===== src/rtl/alu_pipe_pkg.sv =====
// alu_pipe_pkg: shared types and constants for the pipelined ALU.
//   alu_op_t     : 3-bit operation encoding, unchanged from the single-cycle ALU
//   FLAG_*       : bit positions inside the {N,Z,C,V} flags vector
//                  (the flags vector is used only when ALU_PIPE_FLAGS_EN is defined)
package alu_pipe_pkg;

   typedef enum logic [2:0] {
      ALU_ADD = 3'd0,
      ALU_SLL = 3'd1,
      ALU_SRA = 3'd2,
      ALU_SUB = 3'd3,
      ALU_XOR = 3'd4,
      ALU_SRL = 3'd5,
      ALU_OR  = 3'd6,
      ALU_AND = 3'd7
   } alu_op_t;

   localparam int unsigned FLAG_W = 4;
   localparam int unsigned FLAG_N = 3;
   localparam int unsigned FLAG_Z = 2;
   localparam int unsigned FLAG_C = 1;
   localparam int unsigned FLAG_V = 0;

endpackage


===== src/rtl/alu_pipe_if.sv =====
// alu_pipe_if: handshake bundle between issue logic, the ALU pipe and writeback.
//   Issue side  : in_valid, in_ready, aluop, a, b, in_tag
//   Result side : out_valid, out_ready, f, out_tag (+ flags with ALU_PIPE_FLAGS_EN)
//   modport master : the block driving ops and consuming results
//   modport slave  : the ALU pipe itself
interface alu_pipe_if
#(
   parameter int unsigned WIDTH = 32,
   parameter int unsigned TAG_W = 4
)
();
   import alu_pipe_pkg::*;

   logic             in_valid;
   logic             in_ready;
   alu_op_t          aluop;
   logic [WIDTH-1:0] a;
   logic [WIDTH-1:0] b;
   logic [TAG_W-1:0] in_tag;
   logic             out_valid;
   logic             out_ready;
   logic [WIDTH-1:0] f;
   logic [TAG_W-1:0] out_tag;

`ifdef ALU_PIPE_FLAGS_EN
   logic [FLAG_W-1:0] flags;

   modport master (
      output in_valid, aluop, a, b, in_tag, out_ready,
      input  in_ready, out_valid, f, out_tag, flags
   );

   modport slave (
      input  in_valid, aluop, a, b, in_tag, out_ready,
      output in_ready, out_valid, f, out_tag, flags
   );
`else
   modport master (
      output in_valid, aluop, a, b, in_tag, out_ready,
      input  in_ready, out_valid, f, out_tag
   );

   modport slave (
      input  in_valid, aluop, a, b, in_tag, out_ready,
      output in_ready, out_valid, f, out_tag
   );
`endif

endinterface


===== src/rtl/alu_core.sv =====
// alu_core: purely combinational evaluation of one ALU operation.
//   op    : operation select (alu_op_t)
//   a, b  : operands; shifts use only the low $clog2(WIDTH) bits of b
//   f     : result
//   flags : {N,Z,C,V}, present only when ALU_PIPE_FLAGS_EN is defined
module alu_core
   import alu_pipe_pkg::*;
#(
   parameter int unsigned WIDTH = 32
)
(
   input  alu_op_t           op,
   input  logic [WIDTH-1:0]  a,
   input  logic [WIDTH-1:0]  b,
   output logic [WIDTH-1:0]  f
`ifdef ALU_PIPE_FLAGS_EN
   ,
   output logic [FLAG_W-1:0] flags
`endif
);

   localparam int unsigned SHW = $clog2(WIDTH);

   logic [SHW-1:0] sh;

   assign sh = b[SHW-1:0];

   always_comb begin
      f = '0;
      case (op)
         ALU_ADD: f = a + b;
         ALU_SLL: f = a << sh;
         ALU_SRA: f = $signed(a) >>> sh;
         ALU_SUB: f = a - b;
         ALU_XOR: f = a ^ b;
         ALU_SRL: f = a >> sh;
         ALU_OR:  f = a | b;
         ALU_AND: f = a & b;
         default: f = '0;
      endcase
   end

`ifdef ALU_PIPE_FLAGS_EN
   logic [WIDTH:0] sum_x;

   assign sum_x = {1'b0, a} + {1'b0, b};

   // Overflow: add overflows when like-signed operands give a result of the
   // other sign; sub overflows when unlike-signed operands do.
   always_comb begin
      flags         = '0;
      flags[FLAG_N] = f[WIDTH-1];
      flags[FLAG_Z] = (f == '0);
      case (op)
         ALU_ADD: begin
            flags[FLAG_C] = sum_x[WIDTH];
            flags[FLAG_V] = (a[WIDTH-1] == b[WIDTH-1]) && (f[WIDTH-1] != a[WIDTH-1]);
         end
         ALU_SUB: begin
            flags[FLAG_C] = (a >= b);
            flags[FLAG_V] = (a[WIDTH-1] != b[WIDTH-1]) && (f[WIDTH-1] != a[WIDTH-1]);
         end
         default: begin
            flags[FLAG_C] = 1'b0;
            flags[FLAG_V] = 1'b0;
         end
      endcase
   end
`endif

endmodule


===== src/rtl/alu_pipe.sv =====
// alu_pipe: pipelined ALU with valid/ready handshakes, tag pass-through and flush.
//   clk   : rising-edge clock
//   rst_n : asynchronous active-low reset; discards every in-flight op
//   flush : synchronous; empties all slots next cycle, blocks accept this cycle
//   bus   : alu_pipe_if.slave (in_valid/in_ready/aluop/a/b/in_tag,
//           out_valid/out_ready/f/out_tag, flags with ALU_PIPE_FLAGS_EN)
// The result is computed at accept into slot 0 and shifts through STAGES slots;
// the last slot drives the outputs. Optional feature macro: ALU_PIPE_FLAGS_EN.
module alu_pipe
   import alu_pipe_pkg::*;
#(
   parameter int unsigned WIDTH  = 32,
   parameter int unsigned STAGES = 2,
   parameter int unsigned TAG_W  = 4
)
(
   input logic       clk,
   input logic       rst_n,
   input logic       flush,
   alu_pipe_if.slave bus
);

   logic [STAGES-1:0] vld;
   logic [STAGES-1:0] adv;
   logic [WIDTH-1:0]  dat [STAGES];
   logic [TAG_W-1:0]  tg  [STAGES];
   logic [WIDTH-1:0]  res;
   logic              room;
   logic              in_rdy;
   logic              accept;

`ifdef ALU_PIPE_FLAGS_EN
   logic [FLAG_W-1:0] flg [STAGES];
   logic [FLAG_W-1:0] res_flags;
`endif

   alu_core #(
      .WIDTH (WIDTH)
   ) u_core (
      .op    (bus.aluop),
      .a     (bus.a),
      .b     (bus.b),
`ifdef ALU_PIPE_FLAGS_EN
      .flags (res_flags),
`endif
      .f     (res)
   );

   // Walk from the output slot back to slot 0 carrying "the slot ahead can
   // take data this cycle"; a scalar carry keeps the chain free of
   // self-referencing vector bits. After the walk, room is slot 0's.
   always_comb begin
      adv  = '0;
      room = bus.out_ready;
      for (int unsigned i = 0; i < STAGES; i++) begin
         adv[STAGES-1-i] = vld[STAGES-1-i] && room;
         room            = !vld[STAGES-1-i] || room;
      end
   end

   assign in_rdy       = room && !flush;
   assign accept       = bus.in_valid && in_rdy;
   assign bus.in_ready = in_rdy;

   assign bus.out_valid = vld[STAGES-1];
   assign bus.f         = dat[STAGES-1];
   assign bus.out_tag   = tg[STAGES-1];
`ifdef ALU_PIPE_FLAGS_EN
   assign bus.flags     = flg[STAGES-1];
`endif

   always_ff @(posedge clk or negedge rst_n) begin
      if (!rst_n) begin
         vld <= '0;
         for (int unsigned k = 0; k < STAGES; k++) begin
            dat[k] <= '0;
            tg[k]  <= '0;
`ifdef ALU_PIPE_FLAGS_EN
            flg[k] <= '0;
`endif
         end
      end else if (flush) begin
         vld <= '0;
      end else begin
         if (accept) begin
            vld[0] <= 1'b1;
            dat[0] <= res;
            tg[0]  <= bus.in_tag;
`ifdef ALU_PIPE_FLAGS_EN
            flg[0] <= res_flags;
`endif
         end else if (adv[0]) begin
            vld[0] <= 1'b0;
         end
         for (int unsigned k = 1; k < STAGES; k++) begin
            if (adv[k-1]) begin
               vld[k] <= 1'b1;
               dat[k] <= dat[k-1];
               tg[k]  <= tg[k-1];
`ifdef ALU_PIPE_FLAGS_EN
               flg[k] <= flg[k-1];
`endif
            end else if (adv[k]) begin
               vld[k] <= 1'b0;
            end
         end
      end
   end

endmodule


===== src/flat_wrapper.sv =====
// flat-port wrapper written by rule: the top's interface ports become plain ports
module alu_pipe_flat import alu_pipe_pkg::*;
#(
   parameter int unsigned WIDTH  = 32,
   parameter int unsigned STAGES = 2,
   parameter int unsigned TAG_W  = 4
)
  (clk, rst_n, flush, bus_in_valid, bus_aluop, bus_a, bus_b, bus_in_tag, bus_out_ready, bus_in_ready, bus_out_valid, bus_f, bus_out_tag);
  alu_pipe_if #(.WIDTH(WIDTH), .TAG_W(TAG_W)) bus_i ();
  input logic clk;
  input logic rst_n;
  input logic flush;
  input wire logic [$bits(bus_i.in_valid)-1:0] bus_in_valid;
  input wire logic [$bits(bus_i.aluop)-1:0] bus_aluop;
  input wire logic [$bits(bus_i.a)-1:0] bus_a;
  input wire logic [$bits(bus_i.b)-1:0] bus_b;
  input wire logic [$bits(bus_i.in_tag)-1:0] bus_in_tag;
  input wire logic [$bits(bus_i.out_ready)-1:0] bus_out_ready;
  output wire logic [$bits(bus_i.in_ready)-1:0] bus_in_ready;
  output wire logic [$bits(bus_i.out_valid)-1:0] bus_out_valid;
  output wire logic [$bits(bus_i.f)-1:0] bus_f;
  output wire logic [$bits(bus_i.out_tag)-1:0] bus_out_tag;
  assign bus_i.in_valid = bus_in_valid;
  assign bus_i.aluop = bus_aluop;
  assign bus_i.a = bus_a;
  assign bus_i.b = bus_b;
  assign bus_i.in_tag = bus_in_tag;
  assign bus_i.out_ready = bus_out_ready;
  assign bus_in_ready = bus_i.in_ready;
  assign bus_out_valid = bus_i.out_valid;
  assign bus_f = bus_i.f;
  assign bus_out_tag = bus_i.out_tag;
  alu_pipe #(.WIDTH(WIDTH), .STAGES(STAGES), .TAG_W(TAG_W)) u_core (.clk(clk), .rst_n(rst_n), .flush(flush), .bus(bus_i));
endmodule

===== config.mk =====
export PLATFORM = ihp-sg13g2
export DESIGN_NAME = alu_pipe_flat
export DESIGN_NICKNAME = d
export VERILOG_FILES = /design/src/rtl/alu_pipe_pkg.sv /design/src/rtl/alu_pipe_if.sv /design/src/rtl/alu_core.sv /design/src/rtl/alu_pipe.sv /design/src/flat_wrapper.sv
export SDC_FILE = /design/constraint.sdc
export NUM_CORES = 1
export LEC_CHECK = 0
export ABC_CLOCK_PERIOD_IN_PS = 4870
export BUFFER_PORTS_ARGS = -buffer_cell sg13g2_buf_2
export CELL_PAD_IN_SITES_DETAIL_PLACEMENT = 1
export CELL_PAD_IN_SITES_GLOBAL_PLACEMENT = 1
export CORE_ASPECT_RATIO = 1.4
export CORE_MARGIN = 22
export CORE_UTILIZATION = 48
export DETAILED_ROUTE_END_ITERATION = 10
export GPL_ROUTABILITY_DRIVEN = 0
export PLACE_DENSITY_LB_ADDON = 0.1
export SETUP_SLACK_MARGIN = 0.5
export SLEW_MARGIN = 5
export SYNTH_ARGS = -nofsm -noshare
export SYNTH_HDL_FRONTEND = slang
export SYNTH_SLANG_ARGS = --single-unit

===== constraint.sdc =====
create_clock -name clk -period 4.87 [get_ports clk]
set_clock_uncertainty 0.05 [all_clocks]
set_input_delay 0.974 -clock clk [delete_from_list [all_inputs] [get_ports clk]]
set_output_delay 0.974 -clock clk [all_outputs]
set_load 0.1 [all_outputs]

==> results.md, run 1 <==
* Critical Path End Type: flip-flop
* Synth area leader: dfrbpq_1
* Max-slew violation count at 0
* P_int at 1.86 mW
* Tcrit/Tclk final at 84.6%
* Worst hold path depth at 2
* Max_cap viols at 0
* Final hold violations at 0
* Die Y at 283 µm
* Leakage Power at 1220 nW
* Worst r2r src: u_core.vld[1]$_DFFE_PN0P_
* I/O pins at 114
* Synth top area share at 18.5%
* Worst-path clk slew at 20 ps
* Worst Hold End: u_core.dat[49]$_DFFE_PN0P_
* Worst path required time at 4980 ps
* Rel. slew slack at 75.0%
* Finish-stage setup viols at 0
* Share of cells above drive strength 1 at 11.3%
* Area grow syn2layout at 2.28%
* Final Critical Period at 4120 ps
* GRT Residual Overflow at 0
* CP max FO at 8
* Avg WL per Cell at 35.2 µm
* Row count at 63
* Hold path startpoint: u_core.dat[49]$_DFFE_PN0P_
* Total number of vias at 11.5k
* Kind of critical path: input pin to flip-flop
* Die area at 60900 µm²
* Max-fanout violation count at 0
* Warnings, synthesis at 1
* Complex-gate fraction of the synthesized area at 18.4%
* Total power draw at 2.92 mW
* Routed WL at 57600 µm
* First-pass GRT wire length at 85400 µm
* Switch share at 36.3%
* R2r setup slk at 2950 ps
* Initial Utilization at 48.4%
* Min-Delay Path Class: flip-flop to flip-flop
* Post-synth cell types at 40
* Tap cells at 0
* Comb power frac at 39.6%
* Register bit total from synthesis at 74
* Reg-to-reg endpoint: u_core.dat[52]$_DFFE_PN0P_
* Max VDD drop at 2.38 mV
* TNS Setup at 0 ps
* H-tree Lvls at 4
* Total GRT Usage at 12.5%
* PortBufs at 113
* Cells after Synth at 1552
* WHS at 236 ps
* Drt drc at 0
* FF-to-FF path depth at 9
* Post-synthesis simple-gate area fraction at 25.0%
* Mapped Avg Cell Area at 12.6 µm²
* CTS Buf Count at 25
* Core area at 40600 µm²
* Worst skew pair latency at 280 ps
* Synth area leaders: dfrbpq_1 18%, mux2_1 14%, nor2_1 7.1%, xnor2_1 6.4%, buf_1 6.0%
* Clock buffer depth at 3
* DR vias/cell at 7.01
* Register area share after synthesis at 18.5%
* Multiplexer area fraction after synthesis at 14.8%
* CTS Root Buffer Type: buf_8
* Fillers at 3058
* Unrepaired setup endpoints after global routing: false
* TritonCTS clock tree: built
* Cell area after synthesis at 19600 µm²
* Largest net degree at the start of global routing at 9
* Post-DP HPWL at 49200 µm
* Top-count cell post-synth: nor2_1
* Slew @ Worst Pin at 627 ps
* Sequential Power Share at 36.3%
* Net switching power at 1.06 mW
* Main combinational cell family by area after synthesis: simple AND/OR/NAND/NOR gates
* 1st-pass router iterations at 5
* Number of global-route vias before repair at 11.5k
* Total nets after synthesis at 1628
* P per Cell Area at 146 nW/µm²
* Layout net count at 1707
* Most used DFF post-synth: dfrbpq_1
* Final ANT Viol Nets at 0
* # diodes at 0
* Initial antenna violation count at 0
* Status: finished clean
* CP Launch Type: input pin
* Fmax at 0.243 GHz
* Power share of the clock group at 24.1%
* XOR/XNOR share of the synthesized area at 8.06%
* Chip Width at 215 µm
* Crit path arrival time at 4230 ps
* CTS Sinks at 74
* Initial detailed-routing violation count at 976
* Synth top cells by count: 191 x nor2_1, 163 x buf_1, 154 x mux2_1
[flip-flops by register name, indices dropped and copies added, names as in the netlist]
| name | count |
|---|---|
| u_core.tg | 4 |
| u_core.dat | 32 |
| u_core.bus.out_tag | 4 |
| u_core.vld | 2 |
| u_core.bus.f | 32 |
[cells by family after synthesis]
family	count (synthesis)
XOR/XNOR	109
buffers and inverters	291
AND/OR/NAND/NOR	567
AO/OA/AOI/OAI	354
flip-flops	74
multiplexers	157
[per-layer routing]
metal	global-route usage, %	vias to the layer above	wire, µm
Metal1	-	5510	-
Metal2	32.3	5448	28500
Metal3	17.6	501	23400
Metal4	1.72	4	5670
Metal5	0	-	35
[placed cells by master, fill, tap and decap left out, types with 7 or more instances in the layout]
| cell | instances |
|---|---|
| nor2_1 | 191 |
| mux2_1 | 154 |
| buf_1 | 153 |
| a21oi_1 | 121 |
| o21ai_1 | 121 |
| buf_2 | 119 |
| nand2_1 | 117 |
| xnor2_1 | 86 |
| inv_1 | 75 |
| dfrbpq_1 | 74 |
| nand3_1 | 66 |
| a22oi_1 | 51 |
| a221oi_1 | 37 |
| nor3_1 | 34 |
| and2_1 | 28 |
| xor2_1 | 23 |
| nand2b_1 | 22 |
| nor2b_1 | 19 |
| a21o_1 | 18 |
| buf_8 | 18 |
| nand4_1 | 16 |
| nor4_2 | 11 |
| or2_1 | 10 |
| nor4_1 | 8 |
| buf_16 | 8 |
| or4_1 | 7 |
[through the flow]
step | setup slack [ps] | std cells | cell area (µm²) | utilization [%]
finish | 748 | 1635 | 20100 | 49.5
global route | 500 | 1635 | 20100 | 49.5
CTS | 638 | 1627 | 19900 | 49.1
detailed placement | 349 | 1596 | 19100 | 47.2
global placement | 411 | 1596 | 19100 | 47.2
floorplan | 998 | 1552 | 19600 | -
[power by group through the flow]
stage	Combinational (mW)	Sequential [mW]	Clock (mW)
after detailed placement	1.14	1.07	0
after CTS	1.15	1.07	0.711
after global routing	1.23	1.08	0.738
after floorplan	0.932	1.05	0
after global placement	1.13	1.06	0
final	1.16	1.06	0.705
[what timing repair did]
item,in CTS,in global routing
endpoints found under the setup margin,0,4
hold endpoints to repair,0,0
gates resized for setup,0,7
hold buffers,0,0
setup buffers,0,8
[layout make-up]
cell class	instances	area [µm²]	area share, %
Multi-Input combinational cell	1187	13000	65.0
Sequential cell	74	3630	18.1
Timing Repair Buffer	274	2230	11.1
Clock buffer	25	764	3.81
Inverter	69	376	1.87
Clock inverter	6	32.7	0.163
[worst max path at each step]
stage	from	to	slack (ps)	cells past startpoint
2_1_floorplan	bus_b[1]	u_core.dat[61]$_DFFE_PN0P_	1000	22
5_1_grt	bus_b[1]	u_core.dat[61]$_DFFE_PN0P_	500	23
3_5_place_dp	bus_b[6]	u_core.dat[61]$_DFFE_PN0P_	350	19
3_3_place_gp	bus_b[6]	u_core.dat[61]$_DFFE_PN0P_	410	19
6_report	bus_b[1]	u_core.dat[61]$_DFFE_PN0P_	750	23
4_1_cts	bus_b[6]	u_core.dat[61]$_DFFE_PN0P_	640	19
[worst max-delay path, stage by stage]
cell and delay [ps]:
buf_2 70, buf_1 160, buf_4 170, buf_1 140
inv_1 100, a221oi_1 200, a22oi_1 100, a221oi_1 230
nand2_1 110, a21o_1 190, nand4_1 90, nand4_1 190
a21oi_2 140, a22oi_1 100, a22oi_1 100, buf_2 120
nor4_2 70, nor4_1 200, nor4_2 120, or4_1 220
a221oi_1 170, mux2_1 210, nor2_2 50
Power figures use the tool's default switching activity.
==> run 2, diff against run 1 <==
Settings changed: ABC_AREA from default to 1, ABC_CLOCK_PERIOD_IN_PS 4870 to 3300, CORE_UTILIZATION 48 to 41.
Clock period 4.87 ns to 3.3 ns, I/O delays scaled along.
==> run 2 against run 1 <==
Net effect:
- the flow now finishes with violations (setup timing)
- clock-buffer cell count unchanged
- non-clock buffer count up 397
- global-route usage up 2.3 points
- synthesized cell count up 3.4%
- final cell count up 33%
- utilization up 5.7 points
- final area up 12%
==> results.md, run 2 <==
* Rel. slew slack at 83.4% (was 75.0%)
* Most used DFF post-synth: dfrbpq_1 (unchanged)
* Metal4 WL post-DR at 11500 µm (was 5670 µm)
* 1st-pass router iterations at 7 (was 5)
* H-tree Lvls at 4 (unchanged)
* Min-Delay Path Class: flip-flop to flip-flop (unchanged)
* Leakage Power at 997 nW (was 1220 nW)
* Cell mode on critical path: buf_1
* Critical Path End Type: flip-flop (unchanged)
* Slew @ Worst Pin at 417 ps (was 627 ps)
* Failing checks: setup timing
* Row count at 63 (unchanged)
* Crit path arrival time at 4670 ps (was 4230 ps)
* Area grow syn2layout at 33.5% (was 2.28%)
* Synth top cells by count: 291 x nand2_1, 220 x inv_1, 179 x a21oi_1 (was 191 x nor2_1, 163 x buf_1, 154 x mux2_1)
* Cells after Synth at 1604 (was 1552)
* Max_cap viols at 0 (unchanged)
* TNS Setup at -18970 ps (was 0 ps)
* Register area share after synthesis at 21.6% (was 18.5%)
* Top-count cell post-synth: nand2_1 (was nor2_1)
* Setup slack at placement at -769 ps (was 349 ps)
* Die Y at 284 µm (was 283 µm)
* Cell area after synthesis at 16800 µm² (was 19600 µm²)
* Sequential Power Share at 32.8% (was 36.3%)
* Kind of critical path: input pin to flip-flop (unchanged)
* Max-fanout violation count at 0 (unchanged)
* CP max FO at 6 (was 8)
* CP Launch Type: input pin (unchanged)
* # diodes at 0 (unchanged)
* Final WS setup at -1270 ps (was 748 ps)
* Max VDD drop at 3.30 mV (was 2.38 mV)
* First-pass GRT wire length at 100000 µm (was 85400 µm)
* Comb power frac at 42.5% (was 39.6%)
* WHS at 247 ps (was 236 ps)
* Hold_buf cts at 0 (unchanged)
* Max-slew violation count at 0 (unchanged)
* Routed WL at 77200 µm (was 57600 µm)
* Chip Width at 215 µm (about the same)
* Total number of vias at 14.7k (was 11.5k)
* Drt drc at 0 (unchanged)
* Most frequent cells in the layout: 431 x buf_1, 285 x nand2_1, 225 x inv_1 (was 191 x nor2_1, 154 x mux2_1, 153 x buf_1)
* Register bit total from synthesis at 74 (unchanged)
* Synth top area share at 21.6% (was 18.5%)
* PortBufs at 113 (unchanged)
* Worst-path clk slew at 30 ps (was 20 ps)
* GRT Residual Overflow at 0 (unchanged)
* Metal3 routed WL at 28000 µm (was 23400 µm)
* Total nets after synthesis at 1680 (was 1628)
* DR vias/cell at 6.77 (was 7.01)
* Net switching power at 1.75 mW (was 1.06 mW)
* Switch share at 38.0% (was 36.3%)
* Layout net count at 2242 (was 1707)
* Synth area leader: dfrbpq_1 (unchanged)
* Final ANT Viol Nets at 0 (unchanged)
* Tap cells at 0 (unchanged)
* Final Critical Period at 4570 ps
* Fillers at 3319 (was 3058)
* Slowest-stage cell, CP: o21ai_1 (was a221oi_1)
* Mapped Avg Cell Area at 10.5 µm² (was 12.6 µm²)
* Die area at 61000 µm² (was 60900 µm²)
* Share of cells above drive strength 1 at 15.8% (was 11.3%)
* Initial Utilization at 41.3% (was 48.4%)
* Unrepaired setup endpoints after global routing: true (was false)
* Most common cell after layout, fill and taps aside: buf_1 (was nor2_1)
* TritonCTS clock tree: built (unchanged)
* Initial detailed-routing violation count at 1548 (was 976)
* P_int at 2.85 mW (was 1.86 mW)
* Status: complete, but fails checks (was finished clean)
* P per Cell Area at 205 nW/µm² (was 146 nW/µm²)
* CTS Root Buffer Type: buf_8 (unchanged)
* Avg WL per Cell at 35.6 µm (was 35.2 µm)
* Register area at 3630 µm² (unchanged)
* Metal2 wire length at 37500 µm (was 28500 µm)
* Total GRT Usage at 14.8% (was 12.5%)
* I/O pins at 114 (unchanged)
* Tcrit/Tclk final at 138%
* Fmax at 0.219 GHz
* Clock buffer depth at 3 (unchanged)
* Number of global-route vias before repair at 13.4k (was 11.5k)
* CTS Sinks at 74 (unchanged)
* Largest net degree at the start of global routing at 9 (unchanged)
* Initial antenna violation count at 0 (unchanged)
* Post-DP HPWL at 46900 µm (was 49200 µm)
* Post-synth cell types at 35 (was 40)
* Warnings, synthesis at 1 (unchanged)
* Core area at 40700 µm² (was 40600 µm²)
* Worst skew pair latency at 300 ps (was 280 ps)
* Power share of the clock group at 24.7% (was 24.1%)
* Worst path required time at 3400 ps (was 4980 ps)
* Final hold violations at 0 (unchanged)
* Area of the multi-input gates at 10800 µm² (was 13000 µm²)
* Delay of the slowest critical-path stage at 180 ps (was 230 ps)
* CTS Buf Count at 25 (unchanged)
* Synth area leaders: dfrbpq_1 22%, nand2_1 13%, a21oi_1 9.7%, o21ai_1 8.2%, inv_1 7.1% (was dfrbpq_1 18%, mux2_1 14%, nor2_1 7.1%, xnor2_1 6.4%, buf_1 6.0%)
* Finish-stage setup viols at 21 (was 0)
run 2: changes by cell type after synthesis, moves of 26 or more:
| cell | before | now |
|---|---|---|
| buf_1 | 163 | 125 |
| nand2_2 | 1 | 29 |
| nand2_1 | 117 | 291 |
| o21ai_1 | 121 | 151 |
| a21oi_1 | 121 | 179 |
| nor2_1 | 191 | 151 |
| mux2_1 | 154 | 26 |
| nand2b_1 | 22 | 48 |
| xnor2_1 | 86 | 34 |
| inv_1 | 69 | 220 |
run 2: metrics by stage:
step / std cells / utilization, % / power, mW / instance area, µm²
2_1_floorplan: 1604 / - / 2.49 / 16800
6_report: 2170 / 55.1 / 4.60 / 22400
5_1_grt: 2170 / 55.1 / 4.74 / 22400
4_1_cts: 2133 / 52.4 / 4.11 / 21300
3_5_place_dp: 1871 / 46.1 / 2.88 / 18800
3_3_place_gp: 1871 / 46.1 / 2.85 / 18800
run 2: cell families (layout without fill, tap and decap cells):
logic type	count (synthesis)	in the layout	synth area share, %
simple gates	696	696	34.4
compound gates	406	406	23.3
buf+inv	364	930	14.7
flops	74	74	21.6
xor+xnor	38	38	3.28
mux	26	26	2.81
run 2: final cells by class:
type,instances,share of cell area (%)
Clock buffer,25,3.41
Inverter,228,5.72
Sequential cell,74,16.2
Clock inverter,6,0.146
Timing Repair Buffer,671,26.3
Multi-Input combinational cell,1166,48.2
run 2: worst paths after layout:
kind | end | slack [ps] | depth (start not counted) | from
setup / recovery | u_core.dat[52]$_DFFE_PN0P_ | -1270 | 46 | bus_aluop[2]
min in group asynchronous | u_core.bus.f[5]$_DFFE_PN0P_ | 560 | 1 | rst_n
setup reg to reg | u_core.dat[37]$_DFFE_PN0P_ | 1380 | 10 | u_core.vld[0]$_DFFE_PN0P_
hold / removal | u_core.bus.f[3]$_DFFE_PN0P_ | 250 | 2 | u_core.bus.f[3]$_DFFE_PN0P_
max in group asynchronous | u_core.dat[50]$_DFFE_PN0P_ | 1750 | 4 | rst_n
hold reg to reg | u_core.bus.f[3]$_DFFE_PN0P_ | 250 | 2 | u_core.bus.f[3]$_DFFE_PN0P_
run 2: what timing repair did:
action,in CTS,in global routing
gates resized for setup,8,170
endpoints found under the hold margin,0,0
endpoints found under the setup margin,16,24
cloned,0,0
setup buffers,231,37
pin swaps,6,12
run 2: worst max-delay path: cells and delay by family:
family	cells	cell delay, ps
buf+inv	21	1600
xor+xnor	1	110
compound gates	2	250
simple gates	22	2040
run 2: power by group through the flow:
stage	sequential [mW]	combinational [mW]	clock, mW
after global placement	1.49	1.36	0
final	1.51	1.95	1.14
after floorplan	1.48	1.01	0
after global routing	1.52	2.06	1.17
after CTS	1.49	1.56	1.07
after detailed placement	1.49	1.38	0
run 2: metal layers:
layer   track usage (%)  vias up  share of wire, %
Metal1                -     6398                 -
Metal2             39.2     7127                49
Metal3             19.2     1134                36
Metal4             3.09       35                15
Metal5                0        -              0.23
==> run 3, diff against run 2 <==
Settings changed: CELL_PAD_IN_SITES_DETAIL_PLACEMENT 1 to default, CELL_PAD_IN_SITES_GLOBAL_PLACEMENT 1 to default, CORE_UTILIZATION 41 to 50, PLACE_DENSITY from default to 0.72, PLACE_DENSITY_LB_ADDON 0.1 to default.
==> run 3 against run 2 <==
Net effect:
- the run still ends with setup timing unresolved
- final cell count fell by 1.2%
- largest cell class unchanged
- setup slack improved by 390 ps
- clock power fell by 7%
==> results.md, run 3 (synthesis results as in run 2) <==
* Final hold violations at 0 (unchanged)
* GRT Residual Overflow at 0 (unchanged)
* Hold path startpoint: u_core.bus.f[19]$_DFFE_PN0P_ (was u_core.bus.f[3]$_DFFE_PN0P_)
* Number of global-route vias before repair at 12.3k (was 13.4k)
* Layout net count at 2215 (was 2242)
* Slowest-stage cell, CP: nand3_1 (was o21ai_1)
* Chip Width at 199 µm (was 215 µm)
* # diodes at 0 (unchanged)
* Initial Utilization at 50.5% (was 41.3%)
* Most frequent cells in the layout: 444 x buf_1, 287 x nand2_1, 226 x inv_1 (was 431 x buf_1, 285 x nand2_1, 225 x inv_1)
* 1st-pass router iterations at 4 (was 7)
* Total GRT Usage at 13.8% (was 14.8%)
* DR vias/cell at 6.37 (was 6.77)
* Largest net degree at the start of global routing at 9 (unchanged)
* Rel. slew slack at 81.7% (was 83.4%)
* Tap cells at 0 (unchanged)
* Total number of vias at 13.7k (was 14.7k)
* Die area at 51900 µm² (was 61000 µm²)
* PortBufs at 113 (unchanged)
* TNS Setup at -11980 ps (was -18970 ps)
* Tcrit/Tclk final at 127% (was 138%)
* Core area at 33300 µm² (was 40700 µm²)
* Max-fanout violation count at 0 (unchanged)
* Worst path required time at 3390 ps (was 3400 ps)
* Fmax at 0.239 GHz (was 0.219 GHz)
* Finish-stage setup viols at 20 (was 21)
* Final Critical Period at 4180 ps (was 4570 ps)
* Worst r2r src: u_core.vld[1]$_DFFE_PN0P_ (was u_core.vld[0]$_DFFE_PN0P_)
* Die Y at 261 µm (was 284 µm)
* Metal3 routed WL at 21700 µm (was 28000 µm)
* CP max FO at 5 (was 6)
* CTS Buf Count at 25 (unchanged)
* Avg WL per Cell at 26.8 µm (was 35.6 µm)
* Worst-path clk slew at 20 ps (was 30 ps)
* Cell mode on critical path: nand3_1 (was buf_1)
* Worst skew pair latency at 290 ps (was 300 ps)
* Row count at 57 (was 63)
* Fin area at 21700 µm² (was 22400 µm²)
* Area grow syn2layout at 29.1% (was 33.5%)
* CP Launch Type: input pin (unchanged)
* Final WS setup at -880 ps (was -1270 ps)
* Delay of the slowest critical-path stage at 160 ps (was 180 ps)
* Kind of critical path: input pin to flip-flop (unchanged)
* TritonCTS clock tree: built (unchanged)
* CTS Sinks at 74 (unchanged)
* Initial detailed-routing violation count at 1357 (was 1548)
* Max VDD drop at 3.77 mV (was 3.30 mV)
* H-tree Lvls at 4 (unchanged)
* Routed WL at 57300 µm (was 77200 µm)
* P per Cell Area at 195 nW/µm² (was 205 nW/µm²)
* Leakage Power at 844 nW (was 997 nW)
* Most common cell after layout, fill and taps aside: buf_1 (unchanged)
* Metal2 wire length at 25300 µm (was 37500 µm)
* Post-DP HPWL at 40700 µm (was 46900 µm)
* Max_cap viols at 0 (unchanged)
* Crit path arrival time at 4270 ps (was 4670 ps)
* Initial antenna violation count at 0 (unchanged)
* Post-DP Area at 18900 µm² (was 18800 µm²)
* Clock buffer depth at 3 (unchanged)
* Status: complete, but fails checks (unchanged)
* I/O pins at 114 (unchanged)
* Critical Path End Type: flip-flop (unchanged)
* Min-Delay Path Class: flip-flop to flip-flop (unchanged)
* First-pass GRT wire length at 82600 µm (was 100000 µm)
* Max-slew violation count at 0 (unchanged)
* Worst Setup SP: bus_aluop[2] (unchanged)
* Unrepaired setup endpoints after global routing: true (unchanged)
* Drt drc at 0 (unchanged)
* WHS at 236 ps (was 247 ps)
* Failing checks: setup timing (unchanged)
* CTS Root Buffer Type: buf_8 (unchanged)
* Slew @ Worst Pin at 458 ps (was 417 ps)
* Final ANT Viol Nets at 0 (unchanged)
* Share of cells above drive strength 1 at 13.7% (was 15.8%)
* Metal4 WL post-DR at 10100 µm (was 11500 µm)
==> run 3: changes by cell type in the layout (fill, tap and decap cells not counted), sizes merged <==
| cell | change |
|---|---|
| buf | -27 |
==> run 3: worst max-delay path: cells and delay by family <==
kind                   cells  cell delay [ps]
buffers and inverters     17             1190
XOR/XNOR                   1              140
AO/OA/AOI/OAI              2              140
AND/OR/NAND/NOR           23             2140
==> run 3: stage by stage <==
| step | cells | setup WS [ps] | power (mW) | utilization, % |
|---|---|---|---|---|
| after detailed placement | 1879 | -613 | 2.85 | 56.7 |
| final | 2143 | -880 | 4.24 | 65.2 |
| after global routing | 2143 | -1100 | 4.41 | 65.2 |
| after global placement | 1879 | -529 | 2.83 | 56.7 |
| after CTS | 2116 | -226 | 4.06 | 63.7 |
| after floorplan | 1604 | -218 | 2.49 | - |
==> run 3: worst paths after layout <==
kind | slack [ps] | cells after the start | to
min in group asynchronous | 580 | 1 | u_core.dat[41]$_DFFE_PN0P_
max in group asynchronous | 1830 | 4 | u_core.bus.out_tag[0]$_DFFE_PN0P_
min reg2reg | 240 | 2 | u_core.bus.f[19]$_DFFE_PN0P_
max reg2reg | 1640 | 9 | u_core.dat[52]$_DFFE_PN0P_
max | -880 | 43 | u_core.dat[53]$_DFFE_PN0P_
min | 240 | 2 | u_core.bus.f[19]$_DFFE_PN0P_
==> run 3: layout make-up <==
type / instances / area (µm²)
fillers: 1826 / 11600
multi-input cells: 1166 / 10800
repair buffers: 644 / 5210
flip-flops and latches: 74 / 3630
inverters: 228 / 1280
clock buffers: 25 / 764
clock inverters: 6 / 32.7
==> run 3: power breakdown <==
group / total (mW) / internal (mW) / switching, mW
clock network: 1.06 / 0.732 / 0.329
logic: 1.69 / 0.576 / 1.12
registers: 1.49 / 1.44 / 0.0494
total: 4.24 / 2.75 / 1.49
==> run 3: timing repair <==
item | CTS | global route
hold buffers | 0 | 0
pin swaps | 11 | 13
resized for setup | 7 | 89
hold endpoints to repair | 0 | 0
setup buffers | 206 | 27
setup endpoints to repair | 14 | 22
==> run 3: layer usage <==
layer   up-vias  share of wire, %  global-route usage [%]
Metal1     6332                 -                       -
Metal2     6137                44                    35.2
Metal3     1165                38                    18.6
Metal4       27                18                    3.37
Metal5        -              0.36                       0
